**src/rtl/pipe_stall_ctrl_pkg.sv**
```systemverilog
// Shared encodings and control-pattern constants for the pipeline sequencer.
package pipe_stall_ctrl_pkg;

    localparam logic [2:0] ST_RUN       = 3'd0;
    localparam logic [2:0] ST_IMEM_WAIT = 3'd1;
    localparam logic [2:0] ST_DMEM_WAIT = 3'd2;
    localparam logic [2:0] ST_FLUSH     = 3'd3;
    localparam logic [2:0] ST_HALT      = 3'd4;

    typedef enum logic [2:0] {
        StRun      = ST_RUN,
        StImemWait = ST_IMEM_WAIT,
        StDmemWait = ST_DMEM_WAIT,
        StFlush    = ST_FLUSH,
        StHalt     = ST_HALT
    } state_e;

    localparam logic [15:0] NOP_INSTR = 16'b0000100000000000;

    typedef struct packed {
        logic pc_we;
        logic if_id_en;
        logic if_id_flush;
        logic id_ex_bubble;
        logic back_en;
    } pipe_ctrl_t;

    localparam pipe_ctrl_t CTRL_RUN      = pipe_ctrl_t'(5'b11001);
    localparam pipe_ctrl_t CTRL_FREEZE   = pipe_ctrl_t'(5'b00000);
    localparam pipe_ctrl_t CTRL_RESET    = pipe_ctrl_t'(5'b01111);
    localparam pipe_ctrl_t CTRL_IMEM     = pipe_ctrl_t'(5'b01101);
    localparam pipe_ctrl_t CTRL_LOAD_USE = pipe_ctrl_t'(5'b00011);
    localparam pipe_ctrl_t CTRL_REDIRECT = pipe_ctrl_t'(5'b11101);

endpackage

```
**src/rtl/pipe_stall_ctrl_watchdog.sv**
```systemverilog
// Saturating count of consecutive non-advancing cycles with a sticky limit flag.
module stall_watchdog #(
    parameter int unsigned STALL_CNT_W    = 8,
    parameter int unsigned WATCHDOG_LIMIT = 255
) (
    input  logic                   clk_i,
    input  logic                   rst_ni,
    input  logic                   pc_we_i,
    input  logic                   halt_state_i,
    output logic [STALL_CNT_W-1:0] stall_cnt_o,
    output logic                   watchdog_err_o
);

    logic [STALL_CNT_W-1:0] cnt_q, cnt_d;
    logic                   err_q, err_d;

    always_comb begin
        cnt_d = cnt_q;
        if (pc_we_i) begin
            cnt_d = '0;
        end else if (!halt_state_i && (cnt_q != '1)) begin
            cnt_d = cnt_q + 1'b1;
        end
        err_d = err_q | (cnt_d == STALL_CNT_W'(WATCHDOG_LIMIT));
    end

    always_ff @(posedge clk_i) begin
        if (!rst_ni) begin
            cnt_q <= '0;
            err_q <= 1'b0;
        end else begin
            cnt_q <= cnt_d;
            err_q <= err_d;
        end
    end

    assign stall_cnt_o    = cnt_q;
    assign watchdog_err_o = err_q;

endmodule

```
**src/rtl/pipe_stall_ctrl.sv**
```systemverilog
// Pipeline sequencer: folds halt, data/instr stalls, redirects and load-use into one control set.
module pipe_stall_ctrl
    import pipe_stall_ctrl_pkg::*;
#(
    parameter int unsigned FLUSH_CYCLES   = 1,
    parameter int unsigned STALL_CNT_W    = 8,
    parameter int unsigned WATCHDOG_LIMIT = 255
) (
    input  logic                   clk_i,
    input  logic                   rst_ni,
    input  logic                   imem_stall_i,
    input  logic                   dmem_stall_i,
    input  logic                   redirect_i,
    input  logic                   load_use_i,
    input  logic                   halt_in_i,
    output logic                   pc_we_o,
    output logic                   if_id_en_o,
    output logic                   if_id_flush_o,
    output logic                   id_ex_bubble_o,
    output logic                   back_en_o,
    output logic                   halted_o,
    output logic [STALL_CNT_W-1:0] stall_cnt_o,
    output logic                   watchdog_err_o
);

    state_e     state_q, state_d;
    logic       pend_q, pend_d;
    logic [2:0] flush_cnt_q, flush_cnt_d;
    logic       halted_q, halted_d;
    pipe_ctrl_t ctrl;

    always_comb begin
        ctrl        = CTRL_RUN;
        state_d     = state_q;
        pend_d      = pend_q;
        flush_cnt_d = flush_cnt_q;
        halted_d    = halted_q;
        if (!rst_ni) begin
            ctrl = CTRL_RESET;
        end else if (state_q == StHalt || halt_in_i) begin
            ctrl     = CTRL_FREEZE;
            state_d  = StHalt;
            halted_d = 1'b1;
        end else if (dmem_stall_i) begin
            ctrl    = CTRL_FREEZE;
            state_d = StDmemWait;
            pend_d  = pend_q | redirect_i;
        end else if (state_q == StImemWait && imem_stall_i) begin
            // Target is written now; the fetch still in flight belongs to the old path.
            ctrl       = CTRL_IMEM;
            ctrl.pc_we = redirect_i;
            pend_d     = pend_q | redirect_i;
        end else if (redirect_i || (pend_q && state_q != StImemWait)) begin
            ctrl        = CTRL_REDIRECT;
            pend_d      = 1'b0;
            flush_cnt_d = 3'(FLUSH_CYCLES - 1);
            state_d     = (FLUSH_CYCLES > 1) ? StFlush : StRun;
        end else if (state_q == StImemWait && pend_q) begin
            // Stale instruction returned; drop it and fetch the captured target next.
            ctrl    = CTRL_IMEM;
            pend_d  = 1'b0;
            state_d = StRun;
        end else if (imem_stall_i) begin
            ctrl        = CTRL_IMEM;
            flush_cnt_d = 3'd0;
            state_d     = StImemWait;
        end else if (state_q == StFlush) begin
            ctrl        = CTRL_REDIRECT;
            flush_cnt_d = (flush_cnt_q == 3'd0) ? 3'd0 : flush_cnt_q - 3'd1;
            state_d     = (flush_cnt_q <= 3'd1) ? StRun : StFlush;
        end else if (load_use_i) begin
            ctrl    = CTRL_LOAD_USE;
            state_d = StRun;
        end else begin
            state_d = StRun;
        end
    end

    always_ff @(posedge clk_i) begin
        if (!rst_ni) begin
            state_q     <= StRun;
            pend_q      <= 1'b0;
            flush_cnt_q <= 3'd0;
            halted_q    <= 1'b0;
        end else begin
            state_q     <= state_d;
            pend_q      <= pend_d;
            flush_cnt_q <= flush_cnt_d;
            halted_q    <= halted_d;
        end
    end

    stall_watchdog #(
        .STALL_CNT_W   (STALL_CNT_W),
        .WATCHDOG_LIMIT(WATCHDOG_LIMIT)
    ) u_stall_watchdog (
        .clk_i         (clk_i),
        .rst_ni        (rst_ni),
        .pc_we_i       (ctrl.pc_we),
        .halt_state_i  (state_q == StHalt),
        .stall_cnt_o   (stall_cnt_o),
        .watchdog_err_o(watchdog_err_o)
    );

    assign pc_we_o        = ctrl.pc_we;
    assign if_id_en_o     = ctrl.if_id_en;
    assign if_id_flush_o  = ctrl.if_id_flush;
    assign id_ex_bubble_o = ctrl.id_ex_bubble;
    assign back_en_o      = ctrl.back_en;
    assign halted_o       = halted_q;

endmodule
```
**config.mk**
```make
export PLATFORM = asap7
export DESIGN_NAME = pipe_stall_ctrl
export DESIGN_NICKNAME = d
export VERILOG_FILES = /design/src/rtl/pipe_stall_ctrl_pkg.sv /design/src/rtl/pipe_stall_ctrl_watchdog.sv /design/src/rtl/pipe_stall_ctrl.sv
export SDC_FILE = /design/constraint.sdc
export NUM_CORES = 1
export LEC_CHECK = 0
export BUFFER_PORTS_ARGS = -buffer_cell BUFx2_ASAP7_75t_R
export CAP_MARGIN = 10
export CORE_ASPECT_RATIO = 1.4
export CORE_UTILIZATION = 38
export CORNER = BC
export DETAILED_ROUTE_END_ITERATION = 6
export HOLD_SLACK_MARGIN = 5.0
export SYNTH_ARGS = -nofsm -noshare
export SYNTH_HDL_FRONTEND = slang
export SYNTH_HIERARCHICAL = 1
export SYNTH_MINIMUM_KEEP_SIZE = 0
export SYNTH_SLANG_ARGS = --single-unit
```
**constraint.sdc**
```tcl
# times in ps, capacitances in fF
create_clock -name clk_i -period 310 [get_ports clk_i]
set_input_delay 31 -clock clk_i [delete_from_list [all_inputs] [get_ports clk_i]]
set_output_delay 31 -clock clk_i [all_outputs]
set_load 0.5 [all_outputs]
```
==> out/qor.txt, run 1 <==
Status = finished clean
Row count = 26
Reg2reg setup slack = 88 ps
Cell Area, Placed = 17.4 sq um
Core footprint = 36.4 sq um
PostCTS Resize Cnt = 0
Vias/cell = 5.82
Placed cell count = 195
DP Wirelength = 235 microns
Post-Synthesis Cells = 125
CP Max Fanout = 4
Top cell type's share of synthesized area = 0.338
Xor-xnor portion of the synthesized cell area = 0.0109
DR pass1 iterations = 4
Die ar. = 67.8 sq um
CTS tree = built
Req. time, crit path = 279 ps
Synth top area cells = DFFHQNx1 (34%), INVx1 (6.6%), AO21x1 (6.0%)
Final hold viol count = 0
Complex-gate fraction of the synthesized area = 0.261
FF-to-FF path depth = 7
Critical Path Sink Type = output pin
Slew margin rel. = 0.820
Synth Area per Inst = 0.117 sq um
Number of routed nets with antenna violations = 0
Commonest non-fill, non-tap cell in the layout = BUFx2
Launching point of the worst reg2reg path = state_q[2]$_SDFFE_PN0P_
Post-synth cell types = 30
Layout area overhead = 20.7%
Min Clock Period, post-route = 224 ps
Most frequent cells in the layout = BUFx2 (25), INVx1 (22), DFFHQNx1 (17), AO21x1 (10)
Horiz. Die Dim = 7.25 microns
Gp weighted congestion = 0.527
Final setup fails = 0
Leak = 10.3 nW
Skew final = 2.12 ps
CTS max path bufs = 2
Die height = 9.35 microns
Sequential share of the synthesized area = 0.338
Worst hold path class = in2reg
Crit path to = pc_we_o
Largest net degree at the start of global routing = 19
Input/output buffers = 21
Maxcap violations = 0
Period utilization = 0.722
Crit Reg-Reg Endpoint = u_stall_watchdog/watchdog_err_o$_SDFF_PN0_
Number of H-tree levels = 1
Via Count = 1158
NumNets Final = 155
Worst EP arrival = 193 ps
Cell chain of the critical path = INVx1 > OR3x1 > AOI21x1 > AO21x1 > AND3x1 > BUFx2
Sinks on the clock net = 17
I/O pins = 22
Async S/R FF share, synth = 0
RSZ-0062 raised after global routing = no
Fmax = 4470 MHz
Adder-Cell Fraction of Synth Area = 0
Overflow left after global routing = 0
Drt first-iter violations = 23
Peak VDD IR = 0.00353 V
Combinational family with the most area after synthesis = simple AND/OR/NAND/NOR gates
DRC viols = 0
CTS Buf Count = 3
Antenna cells = 0
Synthesis-stage register bit count = 17
# Post-CTS Setup Buffers = 0
Max-slew violation count = 0
Critical Path Max Stage Delay = 46 ps
Least-Margin Pin Slew = 57.7 ps
Initial core utilization = 0.403
Worst-path clk slew = 22 ps
Final WL = 287 microns
First-pass GRT wire length = 473 microns
Root buf cell = BUFx2
CTS Hold Bufs = 0
Vias in the first global route = 1134
Share of layout cells above drive strength 1 = 0.374
Setup TNS = 0 ps
Final non-filler cell total = 199
Total global-route track usage = 0.0537
Simple-gate share of the synthesized area = 0.303
Setup CP Type = reg2out
Wire length per cell = 1.44 microns
Fin area = 17.7 sq um
Synth Net Count = 132
CP startpoint kind = flop
Post-Synthesis Cell Area = 14.7 sq um
Power Density = 9250 nW/um^2
Synth area leader = DFFHQNx1
Synth Flop Type = DFFHQNx1
Crit path from = state_q[2]$_SDFFE_PN0P_
Slowest cell on the critical path = DFFHQNx1
Worst skew pair latency = 33 ps
Yosys warning count = 33
registers in the layout, summed over array words and instances, names as in the netlist:
name / flops
flush_cnt_q: 3
halted_o: 1
u_stall_watchdog/stall_cnt_o: 8
state_q: 3
u_stall_watchdog/watchdog_err_o: 1
pend_q: 1
synthesized netlist by cell type (2+ instances only):
cell       n
NAND2x1    8
AOI21x1    3
OA211x2    6
OR2x2      4
AND2x2     8
OR3x1      4
DFFHQNx1  17
AND3x1     7
NOR2x1     5
OA21x2     6
OR4x1      2
OAI21x1    4
AO21x1    10
AND4x1     2
INVx1     22
AND5x1     3
worst min-delay path by stage:
stage,cells after the start,endpoint,start
2_1_floorplan,1,u_stall_watchdog/watchdog_err_o$_SDFF_PN0_,rst_ni
3_3_place_gp,1,u_stall_watchdog/stall_cnt_o[7]$_SDFF_PN0_,u_stall_watchdog/stall_cnt_o[7]$_SDFF_PN0_
3_5_place_dp,1,u_stall_watchdog/stall_cnt_o[7]$_SDFF_PN0_,u_stall_watchdog/stall_cnt_o[7]$_SDFF_PN0_
4_1_cts,3,state_q[1]$_SDFFE_PP0P_,halt_in_i
5_1_grt,3,state_q[1]$_SDFFE_PP0P_,halt_in_i
6_report,3,state_q[1]$_SDFFE_PP0P_,halt_in_i
metal layers:
metal,routed length (microns),vias up,GRT usage
M2,104,619,0.102
M4,22,8,0.0215
M5,4,0,0.0146
M7,0,-,0
M6,0,0,0
M3,155,57,0.120
M1,-,474,-
through the flow:
stage | hold WS, ps | worst slack (ps) | total power [mW] | util
finish | 16.5 | 86.1 | 0.164 | 0.486
global route | 15.5 | 78.7 | 0.168 | 0.486
CTS | 16.3 | 85.9 | 0.164 | 0.486
detailed placement | 39.7 | 87.0 | 0.123 | 0.478
global placement | 39.0 | 89.1 | 0.123 | 0.478
floorplan | 35.9 | 96.3 | 0.115 | -
area by class of cell:
class	instances	area, sq um
sequential	17	4.96
inverter	22	0.962
fill	202	18.7
tap	52	1.52
timing repair buffer	21	1.53
multi-input combinational	83	8.44
clock buffer	4	0.292
critical path, delay by kind of cell, from the launching register on:
kind / cells / cell delay (ps)
buf+inv: 2 / 31
simple gates: 2 / 56
flops: 1 / 46
compound gates: 2 / 26
power breakdown:
group | internal [mW] | switching (mW)
Sequential | 0.0858 | 0.00333
Combinational | 0.0157 | 0.0152
Clock | 0.0173 | 0.0265
Total | 0.119 | 0.0450
cell families (layout without fill, tap and decap cells):
logic type                Yosys count  in the layout
and+or+nand+nor                    47             47
DFF                                17             17
xor gates and xnor gates            1              1
AOI/OAI and AO/OA                  35             35
buffers and inverters              25             47
No activity file was read; power rests on OpenSTA's default activity.
==> run 2, diff against run 1 <==
==> constraint.sdc (replaced) <==
# times in ps, capacitances in fF
create_clock -name clk_i -period 230 [get_ports clk_i]
set_input_delay 23 -clock clk_i [delete_from_list [all_inputs] [get_ports clk_i]]
set_output_delay 23 -clock clk_i [all_outputs]
set_load 0.5 [all_outputs]
==> run 2 against run 1 <==
Effect of this change: final cell count increased by 1.0%; first-iteration DRC count rose by 78%; worst setup slack got worse by 72 ps; sequential power is 35% higher; cell area up 0.99%; sequential share of layout area down 0.27 points; flip-flop and latch count unchanged; worst hold slack worse by 7.4 ps; clock skew grew 0.32 ps; non-clock buffer count rose by 2; combinational power increased by 38%; routed wire length is 0.35% higher.
==> out/qor.txt, run 2 (synthesized netlist as in run 1, its figures left out) <==
Skew final = 2.44 ps (+0.322 ps)
Via Count = 1149 (-0.78%)
CP Max Fanout = 9 (+5)
Worst Path Buf+Inv = 1 (-1)
Least-Margin Pin Slew = 56.8 ps (-0.885 ps)
WHS Endpoint = state_q[1]$_SDFFE_PP0P_
Setup CP Type = reg2reg
Wire length per cell = 1.43 microns (-0.65%)
Largest net degree at the start of global routing = 19 (unchanged)
Slowest cell on the critical path = AND3x1
PostCTS Resize Cnt = 0 (unchanged)
Fill count = 221 (+9.4%)
Share of layout cells above drive strength 1 = 0.383 (+0.00840)
Horiz. Die Dim = 7.25 microns (unchanged)
Die ar. = 67.8 sq um (unchanged)
Min Clock Period, post-route = 216 ps
Total global-route track usage = 0.0561 (+0.00247)
I/O pins = 22 (unchanged)
Crit Reg-Reg Endpoint = u_stall_watchdog/watchdog_err_o$_SDFF_PN0_
Total Power = 0.222 mW (+36%)
Number of H-tree levels = 1 (unchanged)
Input/output buffers = 21 (unchanged)
Period utilization = 0.940
CP startpoint kind = flop
CTS Buf Count = 3 (unchanged)
Top delay family on crit path = simple AND/OR/NAND/NOR gates
Slew margin rel. = 0.822 (+0.00277)
Worst-path clk slew = 23 ps (about the same)
Critical Path Sink Type = flop
Layout area overhead = 21.9%
Cell count of the worst hold path = 3 (unchanged)
Fmax = 4620 MHz
Max-slew violation count = 0 (unchanged)
Antenna cells = 0 (unchanged)
Die height = 9.35 microns (unchanged)
Peak VDD IR = 0.00347 V (-1.8%)
Commonest non-fill, non-tap cell in the layout = BUFx2
Initial core utilization = 0.403 (unchanged)
WL M2 = 97 microns (-6.7%)
Critical Path Max Stage Delay = 42 ps (-4 ps)
Final core occ = 0.491 (+0.00481)
Cell chain of the critical path = INVx1 > AND3x1 > OR3x1 > OR2x2 > OA21x2 > AND5x1 > AO32x2
CTS max path bufs = 2 (unchanged)
Leak = 10.5 nW (+2.3%)
Launching point of the worst reg2reg path = state_q[2]$_SDFFE_PN0P_
Vias in the first global route = 1133 (-0.088%)
Most frequent cells in the layout = BUFx2 (25), INVx1 (22), DFFHQNx1 (17), AO21x1 (10)
Root buf cell = BUFx2
Req. time, crit path = 256 ps (-23 ps)
Worst EP arrival = 242 ps (+49 ps)
Final setup fails = 0 (unchanged)
Gp weighted congestion = 0.537 (+2.0%)
M3 wire length = 158 microns (+1.9%)
NumNets Final = 157 (+1.3%)
Drt first-iter violations = 41 (+78%)
Largest register FFs = 8 (unchanged)
CTS Hold Bufs = 0 (unchanged)
Maxcap violations = 0 (unchanged)
Setup TNS = 0 ps (unchanged)
Overflow left after global routing = 0 (unchanged)
Number of routed nets with antenna violations = 0 (unchanged)
Row count = 26 (unchanged)
FF-to-FF path depth = 7 (unchanged)
Reg2reg setup slack = 14 ps (-74 ps)
Sinks on the clock net = 17 (unchanged)
First-pass GRT wire length = 486 microns (+2.7%)
Final WL = 288 microns (+0.35%)
Top layer reached by signal wires = M5
Hold Crit Start = halt_in_i
DR pass1 iterations = 2 (-2)
Vias/cell = 5.72 (-1.8%)
Worst skew pair latency = 33 ps (about the same)
Core footprint = 36.4 sq um (unchanged)
Final hold viol count = 0 (unchanged)
DRC viols = 0 (unchanged)
RSZ-0062 raised after global routing = no
Status = finished clean
Power Density = 12400 nW/um^2 (+34%)
CTS tree = built
DP Wirelength = 238 microns (+1.4%)
DR WL M4 = 26 microns (+18%)
# Post-CTS Setup Buffers = 0 (unchanged)
Worst hold path class = in2reg
-- run 2: routing by layer --
layer	global-route usage	up-vias
M6	0	0
M3	0.123	61
M1	-	478
M4	0.0228	8
M5	0.0171	0
M7	0	-
M2	0.107	602
-- run 2: worst max-delay path by stage --
stage | start | cells past startpoint | to
3_3_place_gp | state_q[2]$_SDFFE_PN0P_ | 7 | u_stall_watchdog/watchdog_err_o$_SDFF_PN0_
2_1_floorplan | state_q[2]$_SDFFE_PN0P_ | 8 | u_stall_watchdog/watchdog_err_o$_SDFF_PN0_
3_5_place_dp | state_q[2]$_SDFFE_PN0P_ | 7 | u_stall_watchdog/watchdog_err_o$_SDFF_PN0_
5_1_grt | state_q[2]$_SDFFE_PN0P_ | 7 | u_stall_watchdog/watchdog_err_o$_SDFF_PN0_
6_report | state_q[2]$_SDFFE_PN0P_ | 7 | u_stall_watchdog/watchdog_err_o$_SDFF_PN0_
4_1_cts | state_q[2]$_SDFFE_PN0P_ | 7 | u_stall_watchdog/watchdog_err_o$_SDFF_PN0_
-- run 2: worst reg2reg max path, stage delays in order, from the launching register on --
cell and delay, ps:
DFFHQNx1 41, INVx1 15, AND3x1 42, OR3x1 26, OR2x2 18, OA21x2 17, AND5x1 29, AO32x2 21
-- run 2: layout make-up --
cell class	count	area (sq um)	share of cell area
sequential	17	4.96	0.277
inverter	22	0.962	0.0538
clock buffer	4	0.292	0.0163
tap	52	1.52	0.0848
timing repair buffer	23	1.71	0.0954
multi-input combinational	83	8.44	0.472
-- run 2: stage by stage --
step	cells	cell area [sq um]	hold WS (ps)	setup slack [ps]
4_1_cts	201	17.9	9.01	14.8
3_3_place_gp	197	17.6	38.9	15.3
2_1_floorplan	125	14.7	27.9	16.3
3_5_place_dp	197	17.6	39.6	12.6
5_1_grt	201	17.9	8.44	10.6
6_report	201	17.9	9.09	13.7
-- run 2: report_power, final --
part | total, mW | leakage, nW | internal, mW | switching [mW]
Clock | 0.0598 | 0.174 | 0.0233 | 0.0365
Sequential | 0.120 | 2.77 | 0.116 | 0.00417
Combinational | 0.0426 | 7.57 | 0.0217 | 0.0209
Total | 0.222 | 10.5 | 0.161 | 0.0615
==> run 3, diff against run 2 <==
--- a/config.mk
+++ b/config.mk
@@ -6,7 +6,7 @@
 export NUM_CORES = 1
 export LEC_CHECK = 0
 export BUFFER_PORTS_ARGS = -buffer_cell BUFx2_ASAP7_75t_R
-export CAP_MARGIN = 10
+export CAP_MARGIN = 40
 export CORE_ASPECT_RATIO = 1.4
 export CORE_UTILIZATION = 38
 export CORNER = BC
==> constraint.sdc (replaced) <==
# times in ps, capacitances in fF
create_clock -name clk_i -period 230 [get_ports clk_i]
set_input_delay 11.5 -clock clk_i [delete_from_list [all_inputs] [get_ports clk_i]]
set_output_delay 11.5 -clock clk_i [all_outputs]
set_load 0.5 [all_outputs]
==> run 3 against run 2 <==
Effect of this change: critical path depth is the same; via count is essentially flat; flip-flop and latch count is the same; cell area grew 0.82%; critical path type unchanged; highest routed layer unchanged.
==> out/qor.txt, run 3 (synthesized netlist as in run 1, its figures left out) <==
Final core occ = 0.495 (+0.00401)
Largest register FFs = 8 (unchanged)
Commonest non-fill, non-tap cell in the layout = BUFx2
DR pass1 iterations = 2 (unchanged)
Gp weighted congestion = 0.537 (unchanged)
Die height = 9.35 microns (unchanged)
Layout area overhead = 22.9%
CP startpoint kind = flop
Row count = 26 (unchanged)
Worst hold path class = in2reg
Root buf cell = BUFx2
Core footprint = 36.4 sq um (unchanged)
Final hold viol count = 0 (unchanged)
Placed cell count = 197 (unchanged)
NumNets Final = 159 (+1.3%)
CTS tree = built
Cell Area, Placed = 17.6 sq um (unchanged)
Share of layout cells above drive strength 1 = 0.391 (+0.00818)
# Post-CTS Setup Buffers = 0 (unchanged)
DRC viols = 0 (unchanged)
Status = finished clean
DP Wirelength = 238 microns (unchanged)
Fmax = 4660 MHz (+0.76%)
Sinks on the clock net = 17 (unchanged)
Most frequent cells in the layout = BUFx2 (27), INVx1 (22), DFFHQNx1 (17), AO21x1 (10)
Vias in the first global route = 1150 (+1.5%)
Overflow left after global routing = 0 (unchanged)
Setup CP Type = reg2reg
Worst-path clk slew = 22 ps (about the same)
Cell chain of the critical path = INVx1 > AND3x1 > OR3x1 > OR2x2 > OA21x2 > AND5x1 > AO32x2
CP Max Fanout = 9 (unchanged)
Largest net degree at the start of global routing = 19 (unchanged)
Final non-filler cell total = 203 (+1.0%)
Via Count = 1148 (-0.087%)
Skew final = 2.04 ps (-0.401 ps)
Hold_ws = 7.21 ps (-1.88 ps)
Leak = 10.6 nW (+0.97%)
Horiz. Die Dim = 7.25 microns (unchanged)
Register Area = 4.96 sq um (unchanged)
Vias/cell = 5.66 (-1.1%)
Min Clock Period, post-route = 215 ps (-1.63 ps)
Least-Margin Pin Slew = 56.3 ps (-0.548 ps)
RSZ-0062 raised after global routing = no
Area of the multi-input gates = 8.44 sq um (unchanged)
Peak VDD IR = 0.00347 V (about the same)
Worst skew pair latency = 33 ps (about the same)
Die ar. = 67.8 sq um (unchanged)
Setup TNS = 0 ps (unchanged)
I/O pins = 22 (unchanged)
Number of routed nets with antenna violations = 0 (unchanged)
Critical Path Sink Type = flop
PostCTS Resize Cnt = 0 (unchanged)
Slowest cell on the critical path = AND3x1
Final WL = 287 microns (-0.35%)
Power Density = 12300 nW/um^2 (-0.76%)
Critical Path Max Stage Delay = 42 ps (about the same)
Max-slew violation count = 0 (unchanged)
Number of H-tree levels = 1 (unchanged)
Wire length per cell = 1.41 microns (-1.3%)
Total global-route track usage = 0.0561 (unchanged)
Antenna cells = 0 (unchanged)
Req. time, crit path = 256 ps (about the same)
CTS max path bufs = 2 (unchanged)
Final setup fails = 0 (unchanged)
Drt first-iter violations = 39 (-4.9%)
Fill count = 220 (-0.45%)
Worst EP arrival = 240 ps (-2 ps)
Input/output buffers = 21 (unchanged)
Maxcap violations = 0 (unchanged)
First-pass GRT wire length = 487 microns (+0.21%)
Period utilization = 0.933 (-0.00708)
Fin area = 18.0 sq um (+0.82%)
CTS Buf Count = 3 (unchanged)
Initial core utilization = 0.403 (unchanged)
Slew margin rel. = 0.824 (+0.00171)
-- run 3: cell count changes in the layout (fill, tap and decap cells not counted) --
| cell | before | now |
|---|---|---|
| BUFx2 | 25 | 27 |
-- run 3: worst paths after layout --
kind | from | endpoint | slack [ps] | depth (start not counted)
worst max-delay path | state_q[2]$_SDFFE_PN0P_ | u_stall_watchdog/watchdog_err_o$_SDFF_PN0_ | 15 | 7
worst min-delay path | rst_ni | flush_cnt_q[2]$_SDFFE_PN0P_ | 7 | 2
worst max register to register | state_q[2]$_SDFFE_PN0P_ | u_stall_watchdog/watchdog_err_o$_SDFF_PN0_ | 15 | 7
worst min register to register | u_stall_watchdog/stall_cnt_o[7]$_SDFF_PN0_ | u_stall_watchdog/stall_cnt_o[7]$_SDFF_PN0_ | 40 | 1
-- run 3: stage by stage --
stage / setup WS [ps] / power (mW)
final: 15.4 / 0.222
after global routing: 10.6 / 0.229
after CTS: 14.8 / 0.224
after detailed placement: 12.6 / 0.167
after global placement: 15.3 / 0.167
after floorplan: 16.3 / 0.155
-- run 3: where the power goes --
part	internal [mW]	total, mW	switching, mW
combinational	0.0222	0.0432	0.0210
sequential	0.116	0.120	0.00416
clock	0.0233	0.0593	0.0360
-- run 3: area by class of cell --
type,instances,area share
multi-input combinational,83,0.468
sequential,17,0.275
timing repair buffer,25,0.103
tap,52,0.0841
inverter,22,0.0534
clock buffer,4,0.0162
-- run 3: worst max-delay path, delay by kind of cell (launching register included) --
| kind | cells | cell delay (ps) |
|---|---|---|
| and+or+nand+nor | 4 | 113 |
| DFF | 1 | 41 |
| AOI/OAI and AO/OA | 2 | 37 |
| buffers and inverters | 1 | 15 |
-- run 3: repair_timing --
action,CTS,global route
hold buffers,2,0
endpoints found under the hold margin,1,0
endpoints found under the setup margin,0,0
-- run 3: routing by layer --
layer	GRT usage	wire (microns)
M5	0.0171	4
M3	0.124	158
M6	0	0
M4	0.0228	26
M7	0	0
M2	0.106	97
